--- src/rtl/vga_timing_gen_pkg.sv ---
// Shared definitions for the VGA timing generator: field widths, defaults, FSM states,
// the shadowed timing configuration and colour-bar constants (used when VGA_SELF_TEST_EN is defined).
package vga_timing_gen_pkg;

  localparam int HS_W   = 11;
  localparam int HP_W   = 8;
  localparam int HDB_W  = 8;
  localparam int HDE_W  = 10;
  localparam int VS_W   = 9;
  localparam int VP_W   = 3;
  localparam int VDB_W  = 5;
  localparam int VDE_W  = 9;
  localparam int HCNT_W = 11;
  localparam int VCNT_W = 9;

  localparam int COLOR_WIDTH_DEF = 12;
  localparam bit SYNC_POL_DEF    = 1'b0;

  // Colour bars as {R,G,B} on/off flags, expanded to full channel width by vga_color_bar.
  localparam logic [2:0] BAR_WHITE   = 3'b111;
  localparam logic [2:0] BAR_YELLOW  = 3'b110;
  localparam logic [2:0] BAR_CYAN    = 3'b011;
  localparam logic [2:0] BAR_GREEN   = 3'b010;
  localparam logic [2:0] BAR_MAGENTA = 3'b101;
  localparam logic [2:0] BAR_RED     = 3'b100;
  localparam logic [2:0] BAR_BLUE    = 3'b001;
  localparam logic [2:0] BAR_BLACK   = 3'b000;

  typedef enum logic {
    IDLE = 1'b0,
    RUN  = 1'b1
  } state_t;

  typedef struct packed {
    logic [HS_W-1:0]  hsync_end;
    logic [HP_W-1:0]  hpulse_end;
    logic [HDB_W-1:0] hdata_begin;
    logic [HDE_W-1:0] hdata_end;
    logic [VS_W-1:0]  vsync_end;
    logic [VP_W-1:0]  vpulse_end;
    logic [VDB_W-1:0] vdata_begin;
    logic [VDE_W-1:0] vdata_end;
    logic             self_test;
  } timing_cfg_t;

  function automatic logic cfg_valid(input timing_cfg_t c);
    return (c.hsync_end != '0) && (c.vsync_end != '0) &&
           ({2'b0, c.hdata_begin} < c.hdata_end) && ({1'b0, c.hdata_end} <= c.hsync_end) &&
           ({4'b0, c.vdata_begin} < c.vdata_end) && (c.vdata_end <= c.vsync_end);
  endfunction

  function automatic logic [2:0] bar_flags(input logic [2:0] idx);
    case (idx)
      3'd0:    return BAR_WHITE;
      3'd1:    return BAR_YELLOW;
      3'd2:    return BAR_CYAN;
      3'd3:    return BAR_GREEN;
      3'd4:    return BAR_MAGENTA;
      3'd5:    return BAR_RED;
      3'd6:    return BAR_BLUE;
      default: return BAR_BLACK;
    endcase
  endfunction

endpackage

--- src/rtl/vga_timing_gen_if.sv ---
// Upstream pixel stream (ping-pong buffer / FIFO) to VGA timing generator, valid/ready handshake.
interface vga_timing_gen_if
  import vga_timing_gen_pkg::*;
#(
  parameter int COLOR_WIDTH = COLOR_WIDTH_DEF
);
  logic                   pix_valid_i;
  logic [COLOR_WIDTH-1:0] pix_data_i;
  logic                   pix_ready_o;

  modport master (output pix_valid_i, output pix_data_i, input pix_ready_o);
  modport slave  (input pix_valid_i, input pix_data_i, output pix_ready_o);
endinterface

--- src/rtl/vga_color_bar.sv ---
// Maps a column offset inside the active area to one of eight 64-pixel-wide colour bars.
module vga_color_bar
  import vga_timing_gen_pkg::*;
#(
  parameter int COLOR_WIDTH = COLOR_WIDTH_DEF
) (
  input  logic [HCNT_W-1:0]      col_ofs,
  output logic [COLOR_WIDTH-1:0] rgb
);
  localparam int CH_W = COLOR_WIDTH / 3;

  logic [2:0] flags;
  logic       unused_ofs;

  assign flags      = bar_flags(col_ofs[8:6]);
  assign rgb        = {{CH_W{flags[2]}}, {CH_W{flags[1]}}, {CH_W{flags[0]}}};
  assign unused_ofs = ^{col_ofs[HCNT_W-1:9], col_ofs[5:0]};
endmodule

--- src/rtl/vga_timing_gen.sv ---
// VGA sync / active-window generator pulling pixels over valid/ready; timing shadowed per frame.
// Optional colour-bar self test is built only when VGA_SELF_TEST_EN is defined.
module vga_timing_gen
  import vga_timing_gen_pkg::*;
#(
  parameter int COLOR_WIDTH = COLOR_WIDTH_DEF,
  parameter bit SYNC_POL    = SYNC_POL_DEF
) (
  input  logic                   clk,
  input  logic                   resetn,
  input  logic                   enable_i,
  input  logic [HS_W-1:0]        hsync_end_i,
  input  logic [HP_W-1:0]        hpulse_end_i,
  input  logic [HDB_W-1:0]       hdata_begin_i,
  input  logic [HDE_W-1:0]       hdata_end_i,
  input  logic [VS_W-1:0]        vsync_end_i,
  input  logic [VP_W-1:0]        vpulse_end_i,
  input  logic [VDB_W-1:0]       vdata_begin_i,
  input  logic [VDE_W-1:0]       vdata_end_i,
  input  logic                   self_test_i,
  vga_timing_gen_if.slave        pix,
  output logic                   hsync_o,
  output logic                   vsync_o,
  output logic                   de_o,
  output logic [COLOR_WIDTH-1:0] rgb_o,
  output logic                   frame_start_o,
  output logic                   underflow_o
);
  timing_cfg_t            cfg_in, cfg_q;
  state_t                 state_q, state_d;
  logic [HCNT_W-1:0]      hcnt_p0;
  logic [VCNT_W-1:0]      vcnt_p0;
  logic                   h_last_p0, v_last_p0, eof_p0, run_p0;
  logic                   hs_act_p0, vs_act_p0, active_p0, st_p0, take_p0;
  logic [COLOR_WIDTH-1:0] bar_rgb_p0;

  always_comb begin
    cfg_in.hsync_end   = hsync_end_i;
    cfg_in.hpulse_end  = hpulse_end_i;
    cfg_in.hdata_begin = hdata_begin_i;
    cfg_in.hdata_end   = hdata_end_i;
    cfg_in.vsync_end   = vsync_end_i;
    cfg_in.vpulse_end  = vpulse_end_i;
    cfg_in.vdata_begin = vdata_begin_i;
    cfg_in.vdata_end   = vdata_end_i;
    cfg_in.self_test   = self_test_i;
  end

  assign run_p0    = (state_q == RUN);
  assign h_last_p0 = (hcnt_p0 == cfg_q.hsync_end - 11'd1);
  assign v_last_p0 = (vcnt_p0 == cfg_q.vsync_end - 9'd1);
  assign eof_p0    = run_p0 && h_last_p0 && v_last_p0;

  // A frame only starts or continues on a config that is valid as it gets latched, so a
  // bad APB write can never drive the counters with a nonsensical period.
  always_comb begin
    state_d = state_q;
    case (state_q)
      IDLE:    if (enable_i && cfg_valid(cfg_in)) state_d = RUN;
      RUN:     if (eof_p0 && !(enable_i && cfg_valid(cfg_in))) state_d = IDLE;
      default: state_d = IDLE;
    endcase
  end

  always_ff @(posedge clk) begin
    if (!resetn) state_q <= IDLE;
    else         state_q <= state_d;
  end

  always_ff @(posedge clk) begin
    if (!run_p0 || eof_p0) cfg_q <= cfg_in;
  end

  always_ff @(posedge clk) begin
    if (!resetn || !run_p0) begin
      hcnt_p0 <= '0;
      vcnt_p0 <= '0;
    end else if (h_last_p0) begin
      hcnt_p0 <= '0;
      vcnt_p0 <= v_last_p0 ? '0 : vcnt_p0 + 9'd1;
    end else begin
      hcnt_p0 <= hcnt_p0 + 11'd1;
    end
  end

  assign hs_act_p0 = (hcnt_p0 < {3'b0, cfg_q.hpulse_end});
  assign vs_act_p0 = (vcnt_p0 < {6'b0, cfg_q.vpulse_end});
  assign active_p0 = run_p0 &&
                     (hcnt_p0 >= {3'b0, cfg_q.hdata_begin}) && (hcnt_p0 < {1'b0, cfg_q.hdata_end}) &&
                     (vcnt_p0 >= {4'b0, cfg_q.vdata_begin}) && (vcnt_p0 < cfg_q.vdata_end);

`ifdef VGA_SELF_TEST_EN
  logic [HCNT_W-1:0] col_ofs_p0;
  assign st_p0      = cfg_q.self_test;
  assign col_ofs_p0 = hcnt_p0 - {3'b0, cfg_q.hdata_begin};
  vga_color_bar #(.COLOR_WIDTH(COLOR_WIDTH)) u_color_bar (
    .col_ofs (col_ofs_p0),
    .rgb     (bar_rgb_p0)
  );
`else
  logic unused_self_test;
  assign st_p0            = 1'b0;
  assign bar_rgb_p0       = '0;
  assign unused_self_test = cfg_q.self_test;
`endif

  assign pix.pix_ready_o = active_p0 && !st_p0;
  assign take_p0         = pix.pix_ready_o && pix.pix_valid_i;

  // p0 -> output registers: everything seen at the pads is one cycle behind the counters.
  always_ff @(posedge clk) begin
    if (!resetn) begin
      hsync_o       <= ~SYNC_POL;
      vsync_o       <= ~SYNC_POL;
      de_o          <= 1'b0;
      rgb_o         <= '0;
      frame_start_o <= 1'b0;
      underflow_o   <= 1'b0;
    end else begin
      hsync_o       <= (run_p0 && hs_act_p0) ? SYNC_POL : ~SYNC_POL;
      vsync_o       <= (run_p0 && vs_act_p0) ? SYNC_POL : ~SYNC_POL;
      de_o          <= active_p0;
      rgb_o         <= (st_p0 && active_p0) ? bar_rgb_p0 : (take_p0 ? pix.pix_data_i : '0);
      frame_start_o <= run_p0 && (hcnt_p0 == '0) && (vcnt_p0 == '0);
      underflow_o   <= pix.pix_ready_o && !pix.pix_valid_i;
    end
  end

endmodule

--- src/flat_wrapper.sv ---
// flat-port wrapper written by rule: the top's interface ports become plain ports
module vga_timing_gen_flat import vga_timing_gen_pkg::*;
#(
  parameter int COLOR_WIDTH = COLOR_WIDTH_DEF,
  parameter bit SYNC_POL    = SYNC_POL_DEF
)
  (clk, resetn, enable_i, hsync_end_i, hpulse_end_i, hdata_begin_i, hdata_end_i, vsync_end_i, vpulse_end_i, vdata_begin_i, vdata_end_i, self_test_i, hsync_o, vsync_o, de_o, rgb_o, frame_start_o, underflow_o, pix_pix_valid_i, pix_pix_data_i, pix_pix_ready_o);
  vga_timing_gen_if #(.COLOR_WIDTH(COLOR_WIDTH)) pix_i ();
  input  logic clk;
  input  logic resetn;
  input  logic enable_i;
  input  logic [HS_W-1:0] hsync_end_i;
  input  logic [HP_W-1:0] hpulse_end_i;
  input  logic [HDB_W-1:0] hdata_begin_i;
  input  logic [HDE_W-1:0] hdata_end_i;
  input  logic [VS_W-1:0] vsync_end_i;
  input  logic [VP_W-1:0] vpulse_end_i;
  input  logic [VDB_W-1:0] vdata_begin_i;
  input  logic [VDE_W-1:0] vdata_end_i;
  input  logic self_test_i;
  output logic hsync_o;
  output logic vsync_o;
  output logic de_o;
  output logic [COLOR_WIDTH-1:0] rgb_o;
  output logic frame_start_o;
  output logic underflow_o;
  input wire logic [$bits(pix_i.pix_valid_i)-1:0] pix_pix_valid_i;
  input wire logic [$bits(pix_i.pix_data_i)-1:0] pix_pix_data_i;
  output wire logic [$bits(pix_i.pix_ready_o)-1:0] pix_pix_ready_o;
  assign pix_i.pix_valid_i = pix_pix_valid_i;
  assign pix_i.pix_data_i = pix_pix_data_i;
  assign pix_pix_ready_o = pix_i.pix_ready_o;
  vga_timing_gen #(.COLOR_WIDTH(COLOR_WIDTH), .SYNC_POL(SYNC_POL)) u_core (.clk(clk), .resetn(resetn), .enable_i(enable_i), .hsync_end_i(hsync_end_i), .hpulse_end_i(hpulse_end_i), .hdata_begin_i(hdata_begin_i), .hdata_end_i(hdata_end_i), .vsync_end_i(vsync_end_i), .vpulse_end_i(vpulse_end_i), .vdata_begin_i(vdata_begin_i), .vdata_end_i(vdata_end_i), .self_test_i(self_test_i), .pix(pix_i), .hsync_o(hsync_o), .vsync_o(vsync_o), .de_o(de_o), .rgb_o(rgb_o), .frame_start_o(frame_start_o), .underflow_o(underflow_o));
endmodule
--- config.mk ---
export PLATFORM = ihp-sg13g2
export DESIGN_NAME = vga_timing_gen_flat
export DESIGN_NICKNAME = d
export VERILOG_FILES = /design/src/rtl/vga_timing_gen_pkg.sv /design/src/rtl/vga_timing_gen_if.sv /design/src/rtl/vga_color_bar.sv /design/src/rtl/vga_timing_gen.sv /design/src/flat_wrapper.sv
export SDC_FILE = /design/constraint.sdc
export NUM_CORES = 1
export LEC_CHECK = 0
export ABC_AREA = 1
export BUFFER_PORTS_ARGS = -buffer_cell sg13g2_buf_2
export CAP_MARGIN = 15
export CORE_MARGIN = 24
export CORE_UTILIZATION = 58
export DETAILED_ROUTE_END_ITERATION = 10
export PLACE_DENSITY = 0.82
export SLEW_MARGIN = 40
export SYNTH_ARGS = -nofsm -noshare
export SYNTH_HDL_FRONTEND = slang
export SYNTH_SLANG_ARGS = --single-unit
--- constraint.sdc ---
create_clock -name clk -period 2 [get_ports clk]
set_clock_uncertainty 0.05 [all_clocks]
set_input_delay 0.3 -clock clk [delete_from_list [all_inputs] [get_ports clk]]
set_output_delay 0.3 -clock clk [all_outputs]
set_load 0.1 [all_outputs]
## After elaboration in Yosys (flattened, before gate mapping)

Index checks and enable logic that the tools add are counted.

- Bits in registers: 101
- Input bits: 80
- Output and inout port bits: 18

- $add $sub $neg: 4
- $lt $le $gt $ge: 10
- Equal/unequal tests: 2
- Multiplexer cells: 6
- Bitwise operators: 1
- Reduce and logical (&&, ||, !) cells: 31

Operators with widths:

| kind | number |
|---|---|
| 1-bit logical AND | 19 |
| 11-bit by 1-bit adder with 11-bit output (second input constant) | 1 |
| 11-bit == test | 1 |
| 11-bit by 8-bit greater-or-equal comparator with 1-bit output | 1 |
| 10-bit by 11-bit less-or-equal comparator with 1-bit output | 1 |
| 11-bit zero test | 1 |
| 11-bit by 10-bit less-than comparator with 1-bit output | 1 |
| 11-bit by 8-bit less-than comparator with 1-bit output | 1 |
| 11-bit nonzero test | 1 |
| 11-bit by 1-bit subtractor with 11-bit output (second input constant) | 1 |
| 8-bit by 10-bit less-than comparator with 1-bit output | 1 |
| 9-bit by 1-bit adder with 9-bit output (second input constant) | 1 |
| 9-bit == test | 1 |
| 9-bit by 5-bit greater-or-equal comparator with 1-bit output | 1 |
| 9-bit less-or-equal comparator | 1 |
| 9-bit zero test | 1 |
| 5-bit by 9-bit less-than comparator with 1-bit output | 1 |
| 9-bit by 3-bit less-than comparator with 1-bit output | 1 |
| 9-bit less-than comparator | 1 |
| 9-bit 2-to-1 mux | 1 |
| 9-bit nonzero test | 1 |
| 9-bit by 1-bit subtractor with 9-bit output (second input constant) | 1 |
| 1-bit zero test | 4 |
| 1-bit 2-to-1 mux | 4 |
| other kinds (5) | 6 |

## Longest topological paths before layout

Gate-level depths: netlist of the first run.

- Depth in word-level cells: 11
- Mapped depth: 19
- Mapped depth without buffers: 16

## Worst setup path after synthesis of the first run

Ideal clock, no wire load.

- Path type: register -> output
- Start: register u_core.hcnt_p0[1]
- End: output pix_pix_ready_o
- Arrival: 1256 ps
- Data required time: 1650 ps
- Setup slack: 394 ps
- Cell stages (with the launch flop): 14
- Path through: dfrbpq_1 -> buf_1 -> inv_1 -> o21ai_1 -> o21ai_1 -> nand2_1 -> nand2_1 -> nand2_1 -> nand2_1 -> nand2_1 -> o21ai_1 -> nor2_1 -> nand2_1 -> inv_1

- Word-level cells in the longest chain between the ends: 5
- Elaborated cells between the ends (all ways): 6
- Those cells by class: order compare (2); reduce/logical (4)

Ends and longest elaborated chain:

| what | line | RTL |
|---|---|---|
| start: declaration | vga_timing_gen.sv:31 | `logic [HCNT_W-1:0] hcnt_p0;` |
| start signal: assignment | vga_timing_gen.sv:82 | `hcnt_p0 <= hcnt_p0 + 11'd1;` |
| 11-bit by 8-bit greater-or-equal comparator with 1-bit output | vga_timing_gen.sv:89 | `(hcnt_p0 >= {3'b0, cfg_q.hdata_begin}) && (hcnt_p0 < {1'b0, cfg_q.hdata_end}) &&` |
| 1-bit logical AND | vga_timing_gen.sv:88 | `assign active_p0 = run_p0 &&` |
| 1-bit logical AND (*) (2 in series) | vga_timing_gen.sv:89 |  |
| 1-bit logical AND (*) | vga_timing_gen.sv:90 | `(vcnt_p0 >= {4'b0, cfg_q.vdata_begin}) && (vcnt_p0 < cfg_q.vdata_end);` |
| end: declaration | flat_wrapper.sv:29 | `output wire logic [$bits(pix_i.pix_ready_o)-1:0] pix_pix_ready_o;` |

Every way passes the cells marked *; elsewhere a longest branch is shown, timed or not.

## Worst setup path in the final report of the first run

- Start: register u_core.vcnt_p0[2]
- End: output pix_pix_ready_o

- Word-level cells in the longest chain between the ends: 3
- Elaborated cells between the ends (all ways): 4
- Those cells by class: order compare (2); reduce/logical (2)

Ends and longest elaborated chain:

| what | line | RTL |
|---|---|---|
| start: declaration | vga_timing_gen.sv:32 | `logic [VCNT_W-1:0] vcnt_p0;` |
| start signal: assignment | vga_timing_gen.sv:80 | `vcnt_p0 <= v_last_p0 ? '0 : vcnt_p0 + 9'd1;` |
| 9-bit by 5-bit greater-or-equal comparator with 1-bit output | vga_timing_gen.sv:90 |  |
| 1-bit logical AND | vga_timing_gen.sv:89 |  |
| 1-bit logical AND (*) | vga_timing_gen.sv:90 |  |

Marks and branches as above.

==> run summary, run 1 <==
HP Class: in2reg
CP Data Required Time: 1.65 ns
N_taps: 0
Fin Setup TNS: 0 ns
DRC: 0
Post-route cell area: 12900 µm²
Clk slew on worst S/H paths: 0.04 ns
Vert. Die Dim: 184 µm
CTS Buf Count: 17
DRT antenna net count: 0
Flop2flop setup slack: 0.14 ns
I/O Buffers: 96
PD cells: 350 nW/µm²
TritonRoute pass-1 iters: 5
Final hold slack: 0.0331 ns
Total grt overflow: 0
IO Pins: 98
DP HPWL: 17.5 mm
Dominant cells by area after synthesis: dfrbpq_1 46%, nand2_1 16%, nand3_1 7.3%
Most common cell after layout, fill and taps aside: nand2_1
1st-iter DRT viols: 297
CP dominant cell by count: o21ai_1
Largest fanout on the critical path: 4
Ant. Diodes: 0
Fin crit period: 1.86 ns
Reg2Reg Depth: 13
Die Wd: 184 µm
Share of layout cells above drive strength 1: 14.9%
Core ar.: 18000 µm²
Sequential element share of the synthesized area: 45.8%
Netlist cell types: 30
Overall Global Routing Usage: 8.45%
Initial antenna violation count: 0
Clk buf depth: 2
Commonest cells after routing, fill and taps aside: 235 x nand2_1, 105 x buf_2, 103 x inv_1
DR vias: 5558
Average wire per standard cell: 20.5 µm
WP data arrival: 1.51 ns
Nets: 1115
Htree depth: 4
Register bit count reported by yosys: 101
Cell breakdown of the critical path: buf_1 > nand2b_1 > o21ai_1 > o21ai_1 > a22oi_1 > o21ai_1 > a21oi_2 > nor2_2 > nand2_1 > inv_1 > buf_8
Peak supply drop: 5490 µV
First-pass GRT wire length: 33.1 mm
# rows: 35
Largest net degree at the start of global routing: 17
Synth Instances: 809
Max transition margin: 88.1%
Critical Path Source Type: flip-flop
Final WL: 21.4 mm
Share of the synthesized area in the top cell type: 45.8%
Worst-Skew Late Latency: 0.34 ns
Vias in the first global route: 5484
Slew @ Worst Pin: 0.297 ns
Vias per inst: 5.32
Area of placed instances: 12300 µm²
Root buf cell: buf_4
Post-synthesis cell area: 10800 µm²
Syn_area_per_cell: 13.4 µm²
CTS tree: built
F_max: 537 MHz
Ys flop type: dfrbpq_1
Initial Util: 59.9%
Max-fanout violation count: 1
Final Hold Viols: 0
Hold path depth: 2
Total power: 4.53 mW
Syn-to-layout area delta: 19.6%
Slowest-stage cell, CP: dfrbpq_1
Setup CP Type: reg2out
Worst setup EP type: primary output
Slew Viols, Final: 0
Fin crit share: 93.2%
Syn. warnings: 1
Total of max-cap violations: 0
Final GP Congestion: 0.537
Setup violators final: 0
Total clock sinks: 101
RSZ-0062 raised after global routing: yes
Failing checks: max-fanout violations
Leakage: 373 nW
Utilization after layout: 71.7%
Max stage delay on crit path: 0.18 ns
Yosys top cell by area: dfrbpq_1
Run status: finished, violations left
DIE AREA: 34000 µm²
-- worst paths after layout --
path | startpoint | endpoint
max | u_core.vcnt_p0[2] | pix_pix_ready_o
min | pix_pix_valid_i | u_core.underflow_o
max reg2reg | u_core.cfg_q[19] | u_core.cfg_q[7]
min reg2reg | u_core.hcnt_p0[0] | u_core.hcnt_p0[0]
-- cell type report --
class	count	area (µm²)
Clock buffer	17	392
Clock inverter	11	59.9
Fill cell	932	5110
Inverter	101	566
Multi-Input combinational cell	574	4950
Sequential cell	101	4960
Tie cell	101	733
Timing Repair Buffer	139	1270
-- report_power, final --
| group | internal [mW] | switching, mW | total (mW) |
|---|---|---|---|
| Clock | 0.621 | 0.505 | 1.13 |
| Sequential | 2.86 | 0.0764 | 2.94 |
| Combinational | 0.198 | 0.262 | 0.460 |
| Total | 3.68 | 0.843 | 4.53 |
-- cell families (layout without fill, tap and decap cells) --
group | Yosys count | after routing | share of synthesized area [%]
simple gates | 463 | 463 | 34.5
buf+inv | 133 | 268 | 8.50
flops | 101 | 101 | 45.8
compound gates | 92 | 92 | 8.57
xor+xnor | 19 | 19 | 2.55
other cells | 1 | 101 | 0.0672
-- worst max-delay path, delay by kind of cell, from the launching register on --
| kind | cells | cell delay (ns) |
|---|---|---|
| simple gates | 3 | 0.24 |
| flops | 1 | 0.18 |
| buf+inv | 3 | 0.29 |
| compound gates | 5 | 0.45 |
-- cells in the mapped netlist (7+ instances only) --
library cell and number:
inv_1 100, nor2b_1 17, nand4_1 7, nand2_1 236, buf_1 17, nor3_1 18, buf_8 7, nand2b_1 21
a22oi_1 46, nand3_1 87, nor2_1 60, xnor2_1 16, a21oi_1 15, dfrbpq_1 101, o21ai_1 29, buf_2 7
-- sequential cells by signal, summed over array words and instances (netlist names) --
| signal | count |
|---|---|
| u_core.vcnt_p0 | 9 |
| u_core.underflow_o | 1 |
| u_core.de_o | 1 |
| u_core.hsync_o | 1 |
| u_core.vsync_o | 1 |
| u_core.cfg_q | 63 |
| u_core.rgb_o | 12 |
| u_core.hcnt_p0 | 11 |
| u_core.frame_start_o | 1 |
| u_core.run_p0 | 1 |
-- layer usage --
metal   track usage, %  routed length, µm
Metal2            19.4              10100
Metal3            14.8              10500
Metal4               0                777
Metal5               0                  0
-- per-stage QoR --
stage,cells,worst slack [ns]
6_report,1044,0.137
5_1_grt,1044,-0.0139
4_1_cts,1042,0.0217
3_5_place_dp,1014,0.0717
3_3_place_gp,1014,0.134
2_1_floorplan,909,0.394
-- timing repair --
item,4_1_cts,5_1_grt
setup buffers,0,2
hold buffers,0,0
gates cloned,0,0
pin swaps,0,3
setup endpoints to repair,1,51
gates resized for setup,6,28
(Power assumes the default switching activity.)
==> inputs of run 2 (changes only) <==
- SYNTH_HIERARCHICAL: not set -> 1
==> run 2 against run 1 <==
The flow still finishes with violations (max-fanout violations). Maximum frequency decreased by 2.0%. Die area increased by 3.7%. Wire length increased by 8.2%. Clock power increased by 61%. Critical path type is now reg2reg. Critical endpoint is now u_core/cfg_q[10].
==> run summary, run 2 <==
1st-iter DRT viols: 290
IO Pins: 98
Register bit count reported by yosys: 101
Die Wd: 188 µm
Largest registers: u_core/cfg_q x63, u_core/rgb_o x12, u_core/hcnt_p0 x11
Run status: finished, violations left
Metal2 WL: 11.6 mm
Max transition margin: 85.7%
Dominant cells by area after synthesis: dfrbpq_1 44%, nand2_1 11%, nand3_1 7.4%
Overall Global Routing Usage: 8.66%
Ys flop type: dfrbpq_1
Reg-to-Reg End: u_core/cfg_q[10]
Commonest cells post-synth: 173 x nand2_1, 104 x inv_1, 101 x dfrbpq_1, 93 x nand3_1, 63 x nand2_2
Nets: 1134
Sequential element share of the synthesized area: 43.6%
Setup CP Type: reg2reg
First-pass GRT wire length: 36.1 mm
Final hold slack: 0.0825 ns
CP Data Required Time: 2.11 ns
Slowest-stage cell, CP: dfrbpq_1
CTS Buf Count: 17
Share of layout cells above drive strength 1: 20.9%
Syn-to-layout area delta: 21.3%
Largest net degree at the start of global routing: 17
Slew Viols, Final: 0
I/O Buffers: 96
Yosys top cell by area: dfrbpq_1
Final Hold Viols: 0
Syn_area_per_cell: 13.8 µm²
Fin crit period: 1.90 ns
Failing checks: max-fanout violations
Clk slew on worst S/H paths: 0.03 ns
HP Class: in2reg
Initial antenna violation count: 0
Ant. Diodes: 0
Final WL: 23.2 mm
Synth Instances: 820
Critical path's top delay family: simple AND/OR/NAND/NOR gates
Top-count cell post-synth: nand2_1
Htree depth: 4
Largest fanout on the critical path: 8
Syn. warnings: 4
Utilization after layout: 72.4%
Commonest cells after routing, fill and taps aside: 169 x nand2_1, 113 x buf_2, 111 x inv_1
TritonRoute pass-1 iters: 4
Reg2Reg Depth: 13
Fin crit share: 95.1%
Hold path depth: 2
DRT antenna net count: 0
Total of max-cap violations: 0
Total clock sinks: 101
Vert. Die Dim: 188 µm
DIE AREA: 35300 µm²
F_max: 526 MHz
Average wire per standard cell: 21.8 µm
FF-to-FF Start: u_core/cfg_q[19]
Initial Util: 59.7%
Core ar.: 19000 µm²
Final GP Congestion: 0.556
Slew @ Worst Pin: 0.359 ns
RSZ-0062 raised after global routing: yes
WP buf/inv: 3
N_taps: 0
Share of the synthesized area in the top cell type: 43.6%
Metal4 Wirelength: 734 µm
Vias per inst: 5.41
DRC: 0
DR vias: 5748
Worst-Skew Late Latency: 0.30 ns
Critical Path Source Type: flip-flop
PD cells: 389 nW/µm²
WP data arrival: 2.02 ns
Total power: 5.36 mW
Vias in the first global route: 5731
Cts hold-fix bufs: 0
Flop2flop setup slack: 0.1 ns
Hold Crit Start: pix_pix_valid_i
Leakage: 406 nW
DP HPWL: 18.2 mm
Worst setup EP type: flip-flop
Root buf cell: buf_8
Worst-case hold path end point: u_core/underflow_o
Cell breakdown of the critical path: nor2_2 > nand3_1 > nor2_2 > nand4_1 > xnor2_1 > nand2_1 > nor3_2 > nand3_1 > buf_2 > buf_4 > buf_2 > nand3_1 > nand2_1
# rows: 36
Peak supply drop: 6420 µV
Setup violators final: 0
DR WL Metal3: 10.8 mm
Max-fanout violation count: 1
Max reg flops: 63
Total grt overflow: 0
Most common cell after layout, fill and taps aside: nand2_1
CTS tree: built
Netlist cell types: 28
Most flop-heavy register: u_core/cfg_q
CP dominant cell by count: nand3_1
Post-synthesis cell area: 11400 µm²
Clk buf depth: 2
Max stage delay on crit path: 0.19 ns
## run 2: worst max-delay path by stage
stage | startpoint | end | cells after the start
global placement | u_core/cfg_q[54] | u_core/cfg_q[8] | 16
finish | u_core/cfg_q[19] | u_core/cfg_q[10] | 13
CTS | u_core/vcnt_p0[2] | pix_pix_ready_o | 13
global route | u_core/cfg_q[54] | u_core/cfg_q[4] | 15
detailed placement | u_core/cfg_q[54] | u_core/cfg_q[23] | 16
floorplan | u_core/cfg_q[19] | u_core/cfg_q[10] | 13
## run 2: timing repair
item | CTS | global route
gates resized for setup | 1 | 32
setup buffers | 0 | 6
cloned | 0 | 0
pin swaps | 0 | 4
setup endpoints to repair | 1 | 64
## run 2: metrics by stage
| stage | instances | area (µm²) | setup WS [ns] | TNS [ns] |
|---|---|---|---|---|
| after floorplan | 920 | 12100 | 0.388 | 0 |
| after global placement | 1030 | 12800 | 0.0966 | 0 |
| after detailed placement | 1030 | 12800 | 0.0723 | 0 |
| after CTS | 1058 | 13600 | 0.000569 | 0 |
| after global routing | 1063 | 13800 | -0.0249 | -0.337 |
| final | 1063 | 13800 | 0.0985 | 0 |
## run 2: kinds of logic after synthesis
logic type      count (synthesis)  synth area share (%)
compound gates                 91                  8.08
flops                         101                  43.6
other cells                     1                0.0639
buf+inv                       141                  10.5
simple gates                  465                  35.1
xor+xnor                       21                  2.69
## run 2: cell type report
class                           instances  area, µm²
Timing Repair Buffer                  152       1460
Tie cell                              101        733
Multi-Input combinational cell        577       5230
Inverter                              104        577
Fill cell                             940       5240
Clock buffer                           17        749
Sequential cell                       101       4950
Clock inverter                         11       59.9
## run 2: layer usage
layer | share of wire (%) | global-route usage, % | vias up
Metal1 | - | - | 3111
Metal2 | 50 | 20.7 | 2493
Metal3 | 47 | 14.4 | 142
Metal4 | 3.2 | 0.249 | 2
Metal5 | 0.0043 | 0 | -
## run 2: power breakdown
group	internal [mW]	total [mW]	switching (mW)
registers	2.89	2.97	0.0863
clock network	1.21	1.82	0.606
logic	0.243	0.562	0.318
total	4.34	5.36	1.01
==> inputs of run 3 (changes only) <==
- BUFFER_PORTS_ARGS: -buffer_cell sg13g2_buf_2 -> not set
- CORE_UTILIZATION: 58 -> 60
- DONT_BUFFER_PORTS: not set -> 1
- PLACE_DENSITY: 0.82 -> 0.78
==> run 3 against run 2 <==
The run still ends with max-fanout violations unresolved. Global-route usage grew 1.1 points. Power shrank 13%. Sequential cell count is the same. Sequential share of layout area grew 0.54 points. Critical endpoint is now pix_pix_ready_o. Largest cell class unchanged.
==> run summary, run 3 (same netlist as run 2, synthesis figures left out) <==
Run status: finished, violations left
Failing checks: max-fanout violations
Hold path depth: 2
Largest fanout on the critical path: 6
Reg2Reg Depth: 13
Leakage: 379 nW
Hold Crit Start: hsync_end_i[4]
Slew Viols, Final: 0
DP HPWL: 19.5 mm
FF-to-FF Start: u_core/cfg_q[18]
CP Data Required Time: 1.65 ns
Worst setup EP type: primary output
Critical Path Source Type: flip-flop
DIE AREA: 34400 µm²
Non-filler cells, final: 1032
Fillcell total: 803
Core ar.: 18200 µm²
Share of layout cells above drive strength 1: 12.1%
F_max: 528 MHz
TritonRoute pass-1 iters: 5
Total grt overflow: 0
I/O Buffers: 0
1st-iter DRT viols: 442
Clk slew on worst S/H paths: 0.04 ns
Fin Setup TNS: 0 ns
RSZ-0062 raised after global routing: no
Commonest cells after routing, fill and taps aside: 170 x nand2_1, 107 x inv_1, 101 x tiehi
Worst-Skew Late Latency: 0.34 ns
Max-fanout violation count: 1
Most flop-heavy register: u_core/cfg_q
DRC: 0
Fin crit share: 94.8%
Root buf cell: buf_4
Final WL: 25.4 mm
WP data arrival: 1.55 ns
Initial Util: 62.5%
Max stage delay on crit path: 0.24 ns
Cell breakdown of the critical path: inv_2 > buf_2 > a22oi_1 > o21ai_1 > nand2_1 > a21oi_1 > nand2b_1 > nand3_1 > nor2b_2 > nand2_2 > inv_1 > buf_8
Final Hold Viols: 0
Fin crit period: 1.90 ns
Final hold slack: 0.0122 ns
Syn-to-layout area delta: 19.5%
DR vias: 6082
PD cells: 345 nW/µm²
Ant. Diodes: 0
Setup CP Type: reg2out
Vert. Die Dim: 186 µm
DRT antenna net count: 0
Largest net degree at the start of global routing: 17
CTS tree: built
Initial antenna violation count: 0
Htree depth: 4
Final GP Congestion: 0.535
Max transition margin: 81.8%
Max reg flops: 63
Slew @ Worst Pin: 0.456 ns
# rows: 35
HP Class: in2reg
First-pass GRT wire length: 38.8 mm
Total of max-cap violations: 0
IO Pins: 98
Post-Place Cells: 934
Total clock sinks: 101
Nets: 1103
Setup violators final: 0
Overall Global Routing Usage: 9.81%
Peak supply drop: 8210 µV
Vias per inst: 5.89
Crit. Startpoint: u_core/hcnt_p0[2]
N_taps: 0
CTS Buf Count: 17
Largest registers: u_core/cfg_q x63, u_core/rgb_o x12, u_core/hcnt_p0 x11
Slowest-stage cell, CP: dfrbpq_2
Die Wd: 186 µm
Average wire per standard cell: 24.6 µm
Clk buf depth: 2
Vias in the first global route: 5730
Most common cell after layout, fill and taps aside: nand2_1
## run 3: power breakdown
part | internal (mW) | switching (mW)
Clock | 0.621 | 0.512
Sequential | 2.88 | 0.101
Combinational | 0.270 | 0.292
Total | 3.77 | 0.906
## run 3: final cells by class
| cell class | count | area, µm² | share of cell area [%] |
|---|---|---|---|
| clock buffers | 17 | 392 | 2.89 |
| inverters | 104 | 581 | 4.28 |
| clock inverters | 11 | 59.9 | 0.441 |
| flip-flops and latches | 101 | 4960 | 36.5 |
| multi-input cells | 577 | 5230 | 38.6 |
| repair buffers | 121 | 1610 | 11.9 |
| tie cells | 101 | 733 | 5.40 |
## run 3: worst paths after layout
check                      to  slack, ns
max           pix_pix_ready_o       0.10
min          u_core/cfg_q[57]       0.01
max reg2reg  u_core/cfg_q[28]       0.13
min reg2reg  u_core/cfg_q[45]       0.26
## run 3: metal layers
metal,wire length [µm],share of wire [%],vias to the layer above,global-route usage (%)
Metal5,10,0.039,-,0
Metal4,1650,6.5,2,0.550
Metal3,10300,41,281,14.4
Metal2,13400,53,2724,25.7
Metal1,-,-,3075,-
## run 3: worst max-delay path, delay by kind of cell (launching register included)
kind	cells	cell delay (ns)
AO/OA/AOI/OAI	3	0.22
flip-flops	1	0.24
buffers and inverters	4	0.34
AND/OR/NAND/NOR	5	0.39
## run 3: what timing repair did
action	4_1_cts	5_1_grt
endpoints found under the hold margin	55	6
endpoints found under the setup margin	2	68
setup buffers	0	11
gates resized for setup	4	30
hold buffers	55	6
pin swaps	0	7
## run 3: metrics by stage
stage          setup WS, ns  total power [mW]  cell area [µm²]  util, %
3_5_place_dp        0.00132              3.46            12000     65.8
2_1_floorplan         0.388              3.37            12100        -
4_1_cts             -0.0104              4.68            13300     73.3
3_3_place_gp         0.0984              3.44            12000     65.8
5_1_grt             0.00150              4.86            13600     74.7
6_report              0.105              4.68            13600     74.7
